## config.mk

```make
export PLATFORM = ihp-sg13g2
export DESIGN_NAME = nibble_serial_adder
export DESIGN_NICKNAME = d
export VERILOG_FILES = /design/src/rtl/alu_pkg.sv /design/src/rtl/adder4_slice.sv /design/src/rtl/nibble_serial_adder.sv
export SDC_FILE = /design/constraint.sdc
export NUM_CORES = 1
export LEC_CHECK = 0
export BUFFER_PORTS_ARGS = -buffer_cell sg13g2_buf_2
export CAP_MARGIN = 20
export CORE_AREA = 25 25 133 136
export DETAILED_ROUTE_END_ITERATION = 6
export DIE_AREA = 0 0 158 161
export GPL_ROUTABILITY_DRIVEN = 0
export PLACE_DENSITY = 0.7
export SYNTH_ARGS = -nofsm -noshare
export SYNTH_HDL_FRONTEND = slang
export SYNTH_HIERARCHICAL = 1
export SYNTH_SLANG_ARGS = --single-unit
```

## constraint.sdc

```tcl
create_clock -name clk -period 2.4 [get_ports clk]
set_clock_uncertainty 0.15 [all_clocks]
set_input_delay 0.24 -clock clk [delete_from_list [all_inputs] [get_ports clk]]
set_output_delay 0.24 -clock clk [all_outputs]
set_load 0.01 [all_outputs]
```

## src/rtl/alu_pkg.sv

```systemverilog
// Shared definitions for the nibble-serial add/subtract engine.
//   SLICE_W  : width of the carry-lookahead slice (one nibble)
//   state_e  : engine FSM state encoding
//   flags_t  : result flag bundle returned alongside the sum
package alu_pkg;

    localparam int SLICE_W = 4;

    typedef enum logic [1:0] {
        IDLE = 2'd0,
        RUN  = 2'd1,
        DONE = 2'd2
    } state_e;

    typedef struct packed {
        logic c_out;
        logic ovf;
        logic zero;
    } flags_t;

endpackage

```

## src/rtl/adder4_slice.sv

```systemverilog
// 4-bit carry-lookahead adder slice (purely combinational).
//   A, B : nibble operands
//   C0   : carry into bit 0
//   F    : nibble sum
//   C4   : carry out of bit 3
module adder4_slice (
    input  logic [3:0] A,
    input  logic [3:0] B,
    input  logic       C0,
    output logic [3:0] F,
    output logic       C4
);

    logic [3:0] p;
    logic [3:0] g;
    logic [4:0] c;

    assign p = A ^ B;
    assign g = A & B;

    // Every carry is expanded directly from G/P and C0 so no carry
    // depends on the previous carry's gate output.
    assign c[0] = C0;
    assign c[1] = g[0] | (p[0] & C0);
    assign c[2] = g[1] | (p[1] & g[0]) | (p[1] & p[0] & C0);
    assign c[3] = g[2] | (p[2] & g[1]) | (p[2] & p[1] & g[0])
                | (p[2] & p[1] & p[0] & C0);
    assign c[4] = g[3] | (p[3] & g[2]) | (p[3] & p[2] & g[1])
                | (p[3] & p[2] & p[1] & g[0])
                | (p[3] & p[2] & p[1] & p[0] & C0);

    assign F  = p ^ c[3:0];
    assign C4 = c[4];

endmodule

```

## src/rtl/nibble_serial_adder.sv

```systemverilog
// Multi-cycle WIDTH-bit add/subtract engine. One 4-bit lookahead slice is
// reused for every nibble, LSB nibble first, with the carry held in a register
// between steps. Operands arrive and results leave over valid/ready.
//   clk, rst_n            : clock, asynchronous active-low reset
//   in_valid / in_ready   : operand handshake (in_ready high only in IDLE)
//   a, b, sub, c_in       : operands; sub=1 computes a-b and ignores c_in
//   out_valid / out_ready : result handshake (out_valid high only in DONE)
//   sum, c_out, ovf, zero : registered result and flags, held until next accept
module nibble_serial_adder
    import alu_pkg::*;
#(
    parameter int WIDTH = 16
) (
    input  logic             clk,
    input  logic             rst_n,
    input  logic             in_valid,
    output logic             in_ready,
    input  logic [WIDTH-1:0] a,
    input  logic [WIDTH-1:0] b,
    input  logic             sub,
    input  logic             c_in,
    output logic             out_valid,
    input  logic             out_ready,
    output logic [WIDTH-1:0] sum,
    output logic             c_out,
    output logic             ovf,
    output logic             zero
);

    localparam int NSLICE = WIDTH / SLICE_W;
    localparam int CNT_W  = (NSLICE > 1) ? $clog2(NSLICE) : 1;
    localparam logic [CNT_W-1:0] LAST_CNT = CNT_W'(NSLICE - 1);

    state_e           state_q, state_d;
    logic [CNT_W-1:0] cnt_q,   cnt_d;
    logic [WIDTH-1:0] a_q,     a_d;
    logic [WIDTH-1:0] b_q,     b_d;      // already inverted for subtract
    logic             carry_q, carry_d;
    logic [WIDTH-1:0] sum_q,   sum_d;
    flags_t           flags_q, flags_d;

    logic [SLICE_W-1:0] slice_a;
    logic [SLICE_W-1:0] slice_b;
    logic [SLICE_W-1:0] slice_f;
    logic               slice_c4;

    // The counter steers which nibble of the operand registers feeds the slice.
    assign slice_a = a_q[cnt_q*SLICE_W +: SLICE_W];
    assign slice_b = b_q[cnt_q*SLICE_W +: SLICE_W];

    adder4_slice u_slice (
        .A  (slice_a),
        .B  (slice_b),
        .C0 (carry_q),
        .F  (slice_f),
        .C4 (slice_c4)
    );

    // NOTE: sequential state uses non-blocking assignments so every register
    // samples the pre-edge values, regardless of statement order.
    always_ff @(posedge clk or negedge rst_n) begin
        if (!rst_n) begin
            state_q <= IDLE;
            cnt_q   <= '0;
            a_q     <= '0;
            b_q     <= '0;
            carry_q <= 1'b0;
            sum_q   <= '0;
            flags_q <= '0;
        end else begin
            state_q <= state_d;
            cnt_q   <= cnt_d;
            a_q     <= a_d;
            b_q     <= b_d;
            carry_q <= carry_d;
            sum_q   <= sum_d;
            flags_q <= flags_d;
        end
    end

    always_comb begin
        // NOTE: every signal gets a hold-value default first, so no branch
        // can leave one unassigned and infer a latch.
        state_d = state_q;
        cnt_d   = cnt_q;
        a_d     = a_q;
        b_d     = b_q;
        carry_d = carry_q;
        sum_d   = sum_q;
        flags_d = flags_q;

        unique case (state_q)
            IDLE: begin
                if (in_valid) begin
                    // Subtract is a + ~b + 1: invert b here, force carry-in.
                    a_d     = a;
                    b_d     = b ^ {WIDTH{sub}};
                    carry_d = sub | c_in;
                    sum_d   = '0;
                    flags_d = '0;
                    cnt_d   = '0;
                    state_d = RUN;
                end
            end

            RUN: begin
                sum_d[cnt_q*SLICE_W +: SLICE_W] = slice_f;
                carry_d = slice_c4;
                cnt_d   = cnt_q + CNT_W'(1);
                if (cnt_q == LAST_CNT) begin
                    // Flags use the sum including the nibble written this cycle.
                    flags_d.c_out = slice_c4;
                    flags_d.ovf   = (a_q[WIDTH-1] == b_q[WIDTH-1])
                                  & (sum_d[WIDTH-1] != a_q[WIDTH-1]);
                    flags_d.zero  = ~|sum_d;
                    cnt_d         = '0;
                    state_d       = DONE;
                end
            end

            DONE: begin
                if (out_ready) begin
                    state_d = IDLE;
                end
            end

            default: state_d = IDLE;
        endcase
    end

    assign in_ready  = (state_q == IDLE);
    assign out_valid = (state_q == DONE);
    assign sum       = sum_q;
    assign c_out     = flags_q.c_out;
    assign ovf       = flags_q.ovf;
    assign zero      = flags_q.zero;

endmodule
```

==> results of run 1 <==
-- worst paths after layout --
check                          end  depth (start not counted)     start  slack [ns]
setup / recovery              zero                         12  cnt_q[0]        0.18
hold / removal             a_q[11]                          2     a[11]        0.04
setup reg to reg              zero                         12  cnt_q[0]        0.18
hold reg to reg            b_q[12]                          2   b_q[12]        0.16
max in group asynchronous   sum[5]                          4     rst_n        1.38
min in group asynchronous   a_q[7]                          1     rst_n        0.11
-- synthesized netlist by cell type --
master,count
a21oi_2,1
nor2b_1,4
a21oi_1,20
nand3_1,2
nor2_2,2
a21o_1,2
buf_16,1
nand3b_1,1
nor2_1,28
nor4_1,1
xnor2_1,24
inv_1,4
nand2_2,1
mux4_1,8
o21ai_1,30
buf_4,2
nand4_1,1
buf_1,8
a221oi_1,2
or2_1,3
nand2_1,26
buf_2,6
nand2b_2,1
mux2_1,17
dfrbpq_1,56
or3_1,2
buf_8,2
nand2b_1,6
nor3_1,11
a22oi_1,20
-- flip-flops by register name, indices dropped and copies added, names as in the netlist --
| signal | cells |
|---|---|
| a_q | 16 |
| b_q | 16 |
| c_out | 1 |
| carry_q | 1 |
| cnt_q | 2 |
| ovf | 1 |
| state_q | 2 |
| sum | 16 |
| zero | 1 |
-- final cells by class --
| cell class | count | area, µm² | area share |
|---|---|---|---|
| sequential | 56 | 2750 | 0.449 |
| multi-input combinational | 213 | 2440 | 0.399 |
| timing repair buffer | 92 | 777 | 0.127 |
| clock buffer | 9 | 131 | 0.0214 |
| inverter | 4 | 21.8 | 0.00356 |
-- per-layer routing --
| metal | vias to the layer above | track usage |
|---|---|---|
| Metal1 | 1252 | - |
| Metal2 | 1086 | 0.134 |
| Metal3 | 59 | 0.0953 |
| Metal4 | 0 | 0.00106 |
| Metal5 | - | 0 |
-- cells by family (layout without fill, tap and decap cells) --
kind of cell              count (synthesis)  count (layout)
and+or+nand+nor                          89              89
AOI/OAI and AO/OA                        75              75
DFF                                      56              56
muxes                                    25              25
xor gates and xnor gates                 24              24
buffers and inverters                    23             105
-- per-stage QoR --
step | hold WS, ns | area [µm²] | util | std cells | worst slack [ns]
detailed placement | 0.147 | 5980 | 0.525 | 365 | 0.123
finish | 0.0401 | 6110 | 0.537 | 374 | 0.181
global route | 0.0130 | 6110 | 0.537 | 374 | 0.0405
global placement | 0.149 | 5980 | 0.525 | 365 | 0.288
CTS | 0.0299 | 6110 | 0.537 | 374 | 0.111
floorplan | 0.131 | 5440 | - | 292 | 0.229
-- worst max-delay path: stages, from the launching register on --
cell and delay [ns]:
dfrbpq_2 0.26, buf_1 0.15, mux4_1 0.30, a22oi_1 0.15, a21oi_2 0.14, o21ai_1 0.12, nand2_1 0.08, xnor2_1 0.11
buf_1 0.15, nor3_1 0.13, o21ai_1 0.09, a221oi_1 0.15, a21o_1 0.13
==> metrics.md, run 1 <==
| Metric | Value |
|---|---|
| Status | finished, final reports clean |
| Setup tns final | 0 ns |
| CTS Buffer Depth | 2 |
| Seq cells post-synth | 56 |
| Final Cycle Share | 0.925 |
| Syn Area/Cell | 18.6 µm² |
| Final ANT Viol Nets | 0 |
| Hold Path Class | in2reg |
| CTS tree | built |
| Clock slew at reported path FFs | 0.05 ns |
| First-pass detailed-route iteration total | 4 |
| # DRC | 0 |
| Commonest non-fill, non-tap cells in the layout | buf_2 (60), dfrbpq_1 (55), buf_1 (32) |
| Post-CTS resize count | 0 |
| Diodes inserted | 0 |
| I/O pin cnt | 59 |
| Simple-Gate Fraction of Synth Area | 0.135 |
| Largest net degree at the start of global routing | 9 |
| H-tree levels | 3 |
| XOR/XNOR share of the synthesized area | 0.0641 |
| RSZ-0062 raised after global routing | false |
| Compound-Gate Fraction of Synth Area | 0.136 |
| Final hold violations | 0 |
| Rows | 28 |
| Worst-margin pin slew | 0.373 ns |
| Synth warn | 4 |
| Min Tclk post-route | 2.22 ns |
| Routed wl Metal4 | 324 µm |
| DR vias/cell | 6.41 |
| Startpoint Class | flip-flop |
| Max layer used | Metal4 |
| Chip Height | 161 µm |
| CTS Buf Count | 9 |
| Critical Path RT | 2.37 ns |
| Max-fanout violation count | 0 |
| Chip width | 158 µm |
| Synth area leader | dfrbpq_1 |
| Critical Path End Type | flip-flop |
| Nets@finish | 414 |
| CTS root buffer | buf_4 |
| Total gr overflow | 0 |
| Synth-to-layout area growth | 12.4% |
| Post-CTS Setup Inserts | 0 |
| # fillers | 642 |
| Top cells by area, synth | dfrbpq_1 (50%), xnor2_1 (6.4%), mux2_1 (5.7%) |
| Detailed Place HPWL | 8.38 mm |
| Aggregate global-route resource usage | 0.0566 |
| Seq/Total Area, Yosys | 0.505 |
| Vias in the first global route | 2535 |
| CP max FO | 8 |
| Via count | 2397 |
| Tap Count | 0 |
| Wirelength per Cell | 27.9 µm |
| WL Metal2 | 5.25 mm |
| Largest family of logic cells by synthesized area | compound AO/OA/AOI/OAI gates |
| # port buffers | 58 |
| Antenna violations before repair | 0 |
| CTS Sinks | 56 |
| Core area | 11400 µm² |
| Synth top area share | 0.505 |
| Fmax | 0.451 GHz |
| Wirelength, routed | 10.4 mm |
| Clock Latency Late Sink | 0.23 ns |
| Syn Nets | 330 |
| Rel. slew slack | 0.851 |
| Initial Utilization | 0.478 |
| CP arrival | 2.19 ns |
| Max-cap violations | 0 |
| Mapped Area | 5440 µm² |
| Post-CTS Hold Buffers | 0 |
| Die Area | 25400 µm² |
| Library cells used by synthesis | 30 |
| First-pass GRT wire length | 16.2 mm |
| Setup violations, final | 0 |
| Layout cell share with drive strength beyond 1 | 0.201 |
| Mux share of post-synthesis cell area | 0.113 |
| Slew Limit Fails | 0 |
| Metal3 routed WL | 4.87 mm |
| Drt initial violations | 171 |
| Most common cell after layout, fill and taps aside | buf_2 |
| Crit Path Class | reg2reg |
| Syn Inst Count | 292 |
Power of run 1 is left out: the tool's default activity adds up to more than one toggle a clock period on the data nets, which glitch-free logic cannot reach.
==> run 2, diff against run 1 <==
Settings changed: ABC_AREA set to 1, CORE_AREA 25 25 133 136 to 25 25 132 135, DIE_AREA 0 0 158 161 to 0 0 157 160, MAX_ROUTING_LAYER set to Metal4, PLACE_DENSITY 0.7 to 0.71.
==> metrics.md, run 2 <==
| Metric | Value |
|---|---|
| Library cells used by synthesis | 24 |
| Die Area | 25100 µm² |
| Clock Latency Late Sink | 0.24 ns |
| Commonest non-fill, non-tap cells in the layout | nand2_1 (103), buf_2 (60), dfrbpq_1 (56) |
| Vias in the first global route | 2503 |
| Diodes inserted | 0 |
| CTS Buf Count | 9 |
| Mapped Area | 5380 µm² |
| Dpl cell area | 5900 µm² |
| CTS tree | built |
| Chip Height | 160 µm |
| H-tree levels | 3 |
| Post-CTS resize count | 0 |
| # port buffers | 58 |
| Most common cell after layout, fill and taps aside | nand2_1 |
| Prevailing post-synth register cell | dfrbpq_1 |
| Max-cap violations | 0 |
| RSZ-0062 raised after global routing | false |
| CP arrival | 2.15 ns |
| Final Cycle Share | 0.906 |
| # DRC | 0 |
| Placed cells | 410 |
| Top post-synthesis cells by count | nand2_1 (103), dfrbpq_1 (56), o21ai_1 (40), inv_1 (28) |
| Layout cell share with drive strength beyond 1 | 0.191 |
| DR vias/cell | 5.75 |
| Critical Path RT | 2.38 ns |
| Syn Area/Cell | 15.9 µm² |
| Syn Nets | 376 |
| Fmax | 0.460 GHz |
| Startpoint Class | flip-flop |
| Clock slew at reported path FFs | 0.05 ns |
| Setup violations, final | 0 |
| CP max FO | 6 |
| Max-fanout violation count | 0 |
| CTS root buffer | buf_4 |
| Nets@finish | 459 |
| Tap Count | 0 |
| Synth-to-layout area growth | 12.0% |
| CTS Buffer Depth | 2 |
| Crit Path Class | reg2reg |
| Final ANT Viol Nets | 0 |
| Min Tclk post-route | 2.17 ns |
| CTS Sinks | 56 |
| First-pass detailed-route iteration total | 4 |
| Synth area leader | dfrbpq_1 |
| Post-CTS Hold Buffers | 0 |
| I/O pin cnt | 59 |
| Rows | 28 |
| First-pass GRT wire length | 15.9 mm |
| Initial Utilization | 0.477 |
| Antenna violations before repair | 0 |
| Final Cell Area | 6030 µm² |
| Syn Inst Count | 338 |
| Drt initial violations | 138 |
| Critical Path End Type | flip-flop |
| Final hold violations | 0 |
| Via count | 2410 |
| Largest net degree at the start of global routing | 9 |
| Fin cells | 419 |
| Most common cell in the netlist | nand2_1 |
| Wirelength per Cell | 23.9 µm |
| Aggregate global-route resource usage | 0.0782 |
| Synth warn | 4 |
| Hold Path Class | in2reg |
| Seq cells post-synth | 56 |
| Worst-margin pin slew | 0.224 ns |
| Wirelength, routed | 9.99 mm |
| Post-CTS Setup Inserts | 0 |
| Synth top area share | 0.510 |
| Seq/Total Area, Yosys | 0.510 |
| Slew Limit Fails | 0 |
| Core area | 11300 µm² |
| Chip width | 157 µm |
| Total gr overflow | 0 |
| Detailed Place HPWL | 8.21 mm |
| Rel. slew slack | 0.911 |
| Top cells by area, synth | dfrbpq_1 (51%), nand2_1 (14%), o21ai_1 (6.7%) |
| Status | finished, final reports clean |
| Setup tns final | 0 ns |
[run 2: cells by family (layout without fill, tap and decap cells)]
family / count (synthesis) / count (layout) / share of synthesized area
compound gates: 59 / 59 / 0.104
xor+xnor: 22 / 22 / 0.0593
buf+inv: 44 / 125 / 0.0742
flops: 56 / 56 / 0.510
mux: 15 / 15 / 0.0506
simple gates: 142 / 142 / 0.202
[run 2: per-layer routing]
metal | up-vias | track usage | wire length [µm]
Metal5 | - | - | 0
Metal4 | 0 | 0 | 275
Metal3 | 48 | 0.0891 | 4490
Metal2 | 1063 | 0.143 | 5230
Metal1 | 1299 | - | -
[run 2: critical path, cell delays in order, from the launching register on]
cell,delay (ns)
dfrbpq_1,0.25
buf_2,0.14
nor2_2,0.12
buf_1,0.15
a22oi_1,0.09
nand2_1,0.08
nor2_2,0.05
o21ai_1,0.14
nand2_1,0.11
nand2_2,0.07
nand2_2,0.06
nand3_1,0.05
nand2_1,0.12
nand3_1,0.08
nand2_1,0.10
nor2_1,0.08
nand2_1,0.06
nor2_1,0.08
nand2_1,0.06
nand2_1,0.03
[run 2: worst paths after layout]
path | startpoint | endpoint | slack (ns) | cells after the start
max in group asynchronous | rst_n | carry_q | 1.50 | 3
min in group asynchronous | rst_n | sum[14] | 0.06 | 1
setup reg to reg | cnt_q[0] | zero | 0.23 | 19
setup / recovery | cnt_q[0] | zero | 0.23 | 19
hold reg to reg | b_q[14] | b_q[14] | 0.14 | 2
hold / removal | a[15] | a_q[15] | 0.03 | 3
[run 2: layout make-up]
type	instances	area, µm²
clock buffers	9	131
repair buffers	86	733
fillers	656	5250
inverters	30	181
flip-flops and latches	56	2740
multi-input cells	238	2240
[run 2: through the flow]
stage               worst slack [ns]   util  hold WS [ns]
finish                         0.226  0.535        0.0341
global route                  0.0164  0.535       0.00704
CTS                            0.207  0.534        0.0218
detailed placement             0.235  0.523         0.134
global placement               0.408  0.523         0.130
floorplan                      0.645      -         0.118
Power of run 2 is left out for the same reason.
==> run 3, diff against run 2 <==
Settings changed: CTS_CLUSTER_SIZE set to 8.
Clock period 2.4 ns to 2.2 ns, I/O delays scaled along.
==> metrics.md, run 3 (synthesized netlist as in run 2, its figures left out) <==
| Metric | Value |
|---|---|
| Status | finished, final reports clean |
| DR vias/cell | 5.70 |
| Chip Height | 160 µm |
| First-pass GRT wire length | 15.8 mm |
| Detailed Place HPWL | 8.17 mm |
| Rows | 28 |
| CP max FO | 7 |
| Critical Path End Type | flip-flop |
| Largest net degree at the start of global routing | 9 |
| I/O pin cnt | 59 |
| Die Area | 25100 µm² |
| # DRC | 0 |
| Wirelength per Cell | 23.6 µm |
| Routed wl Metal4 | 311 µm |
| Antenna violations before repair | 0 |
| First-pass detailed-route iteration total | 4 |
| Setup ws final | 0.194 ns |
| Final hold violations | 0 |
| CTS tree | built |
| DP Worst Slack | 0.0925 ns |
| Rel. slew slack | 0.912 |
| Setup tns final | 0 ns |
| Nets@finish | 467 |
| H-tree levels | 3 |
| CTS root buffer | buf_4 |
| Initial Utilization | 0.477 |
| Startpoint Class | flip-flop |
| Drt initial violations | 123 |
| Crit Path Class | reg2reg |
| WHS Path Cells | 3 |
| CP arrival | 1.96 ns |
| R2r worst-path depth | 18 |
| Final ANT Viol Nets | 0 |
| Min Tclk post-route | 2.01 ns |
| Wirelength, routed | 10.1 mm |
| # port buffers | 58 |
| WL Metal2 | 5.09 mm |
| Setup violations, final | 0 |
| Max-fanout violation count | 0 |
| CTS Sinks | 56 |
| Metal3 routed WL | 4.69 mm |
| Total gr overflow | 0 |
| Synth-to-layout area growth | 14.0% |
| Worst-margin pin slew | 0.222 ns |
| Layout cell share with drive strength beyond 1 | 0.199 |
| Vias in the first global route | 2519 |
| Clock slew at reported path FFs | 0.05 ns |
| Commonest non-fill, non-tap cells in the layout | nand2_1 (102), buf_2 (60), dfrbpq_1 (55) |
| Fmax | 0.498 GHz |
| Most common cell after layout, fill and taps aside | nand2_1 |
| RSZ-0062 raised after global routing | false |
| Core area | 11300 µm² |
| Slew Limit Fails | 0 |
| Hold Path Class | in2reg |
| Critical Path RT | 2.15 ns |
| Final Cycle Share | 0.912 |
| Clock Latency Late Sink | 0.24 ns |
| Tap Count | 0 |
| Via count | 2436 |
| CTS Buf Count | 9 |
| CTS Buffer Depth | 2 |
| Max-cap violations | 0 |
| Aggregate global-route resource usage | 0.0766 |
| Diodes inserted | 0 |
| Chip width | 157 µm |
run 3: worst max-delay path, cell delays in order (launching register included):
cell and delay, ns:
dfrbpq_2 0.24, buf_1 0.13, nor2_2 0.15, a22oi_1 0.13, nand2_1 0.10, nor2_2 0.05, o21ai_1 0.12, nand2_1 0.09
nand2_2 0.05, nand2_2 0.06, nand2_2 0.04, nand2_1 0.06, nand2_2 0.06, nand3_1 0.10, nand2_1 0.09, inv_1 0.06
o21ai_1 0.05, nand3_1 0.10, o21ai_1 0.06
run 3: path summary, 6_finish.rpt:
kind	from	endpoint	slack, ns
setup reg to reg	cnt_q[0]	ovf	0.19
hold reg to reg	b_q[7]	b_q[7]	0.14
max in group asynchronous	rst_n	a_q[6]	1.34
setup / recovery	cnt_q[0]	ovf	0.19
hold / removal	a[15]	a_q[15]	0.02
min in group asynchronous	rst_n	b_q[11]	0.08
run 3: timing repair:
action                                  4_1_cts  5_1_grt
endpoints found under the hold margin         0        4
resized for setup                             0        5
hold buffers                                  0        4
setup buffers                                 0        4
endpoints found under the setup margin        0        2
run 3: stage by stage:
stage	area, µm²	cells	utilization	hold WS [ns]
2_1_floorplan	5380	338	-	0.118
3_3_place_gp	5900	410	0.523	0.133
3_5_place_dp	5900	410	0.523	0.133
4_1_cts	6030	419	0.535	0.00864
5_1_grt	6140	427	0.544	0.000263
6_report	6140	427	0.544	0.0195
run 3: area by class of cell:
type / count / area [µm²]
fill: 645 / 5140
multi-input combinational: 238 / 2250
timing repair buffer: 94 / 827
clock buffer: 9 / 131
inverter: 30 / 185
sequential: 56 / 2750
run 3: routing by layer:
layer | track usage | share of wire | vias to the layer above
Metal5 | - | 0 | -
Metal2 | 0.134 | 0.50 | 1075
Metal4 | 0 | 0.031 | 0
Metal1 | - | - | 1310
Metal3 | 0.0921 | 0.46 | 51
Power of run 3 is left out for the same reason.
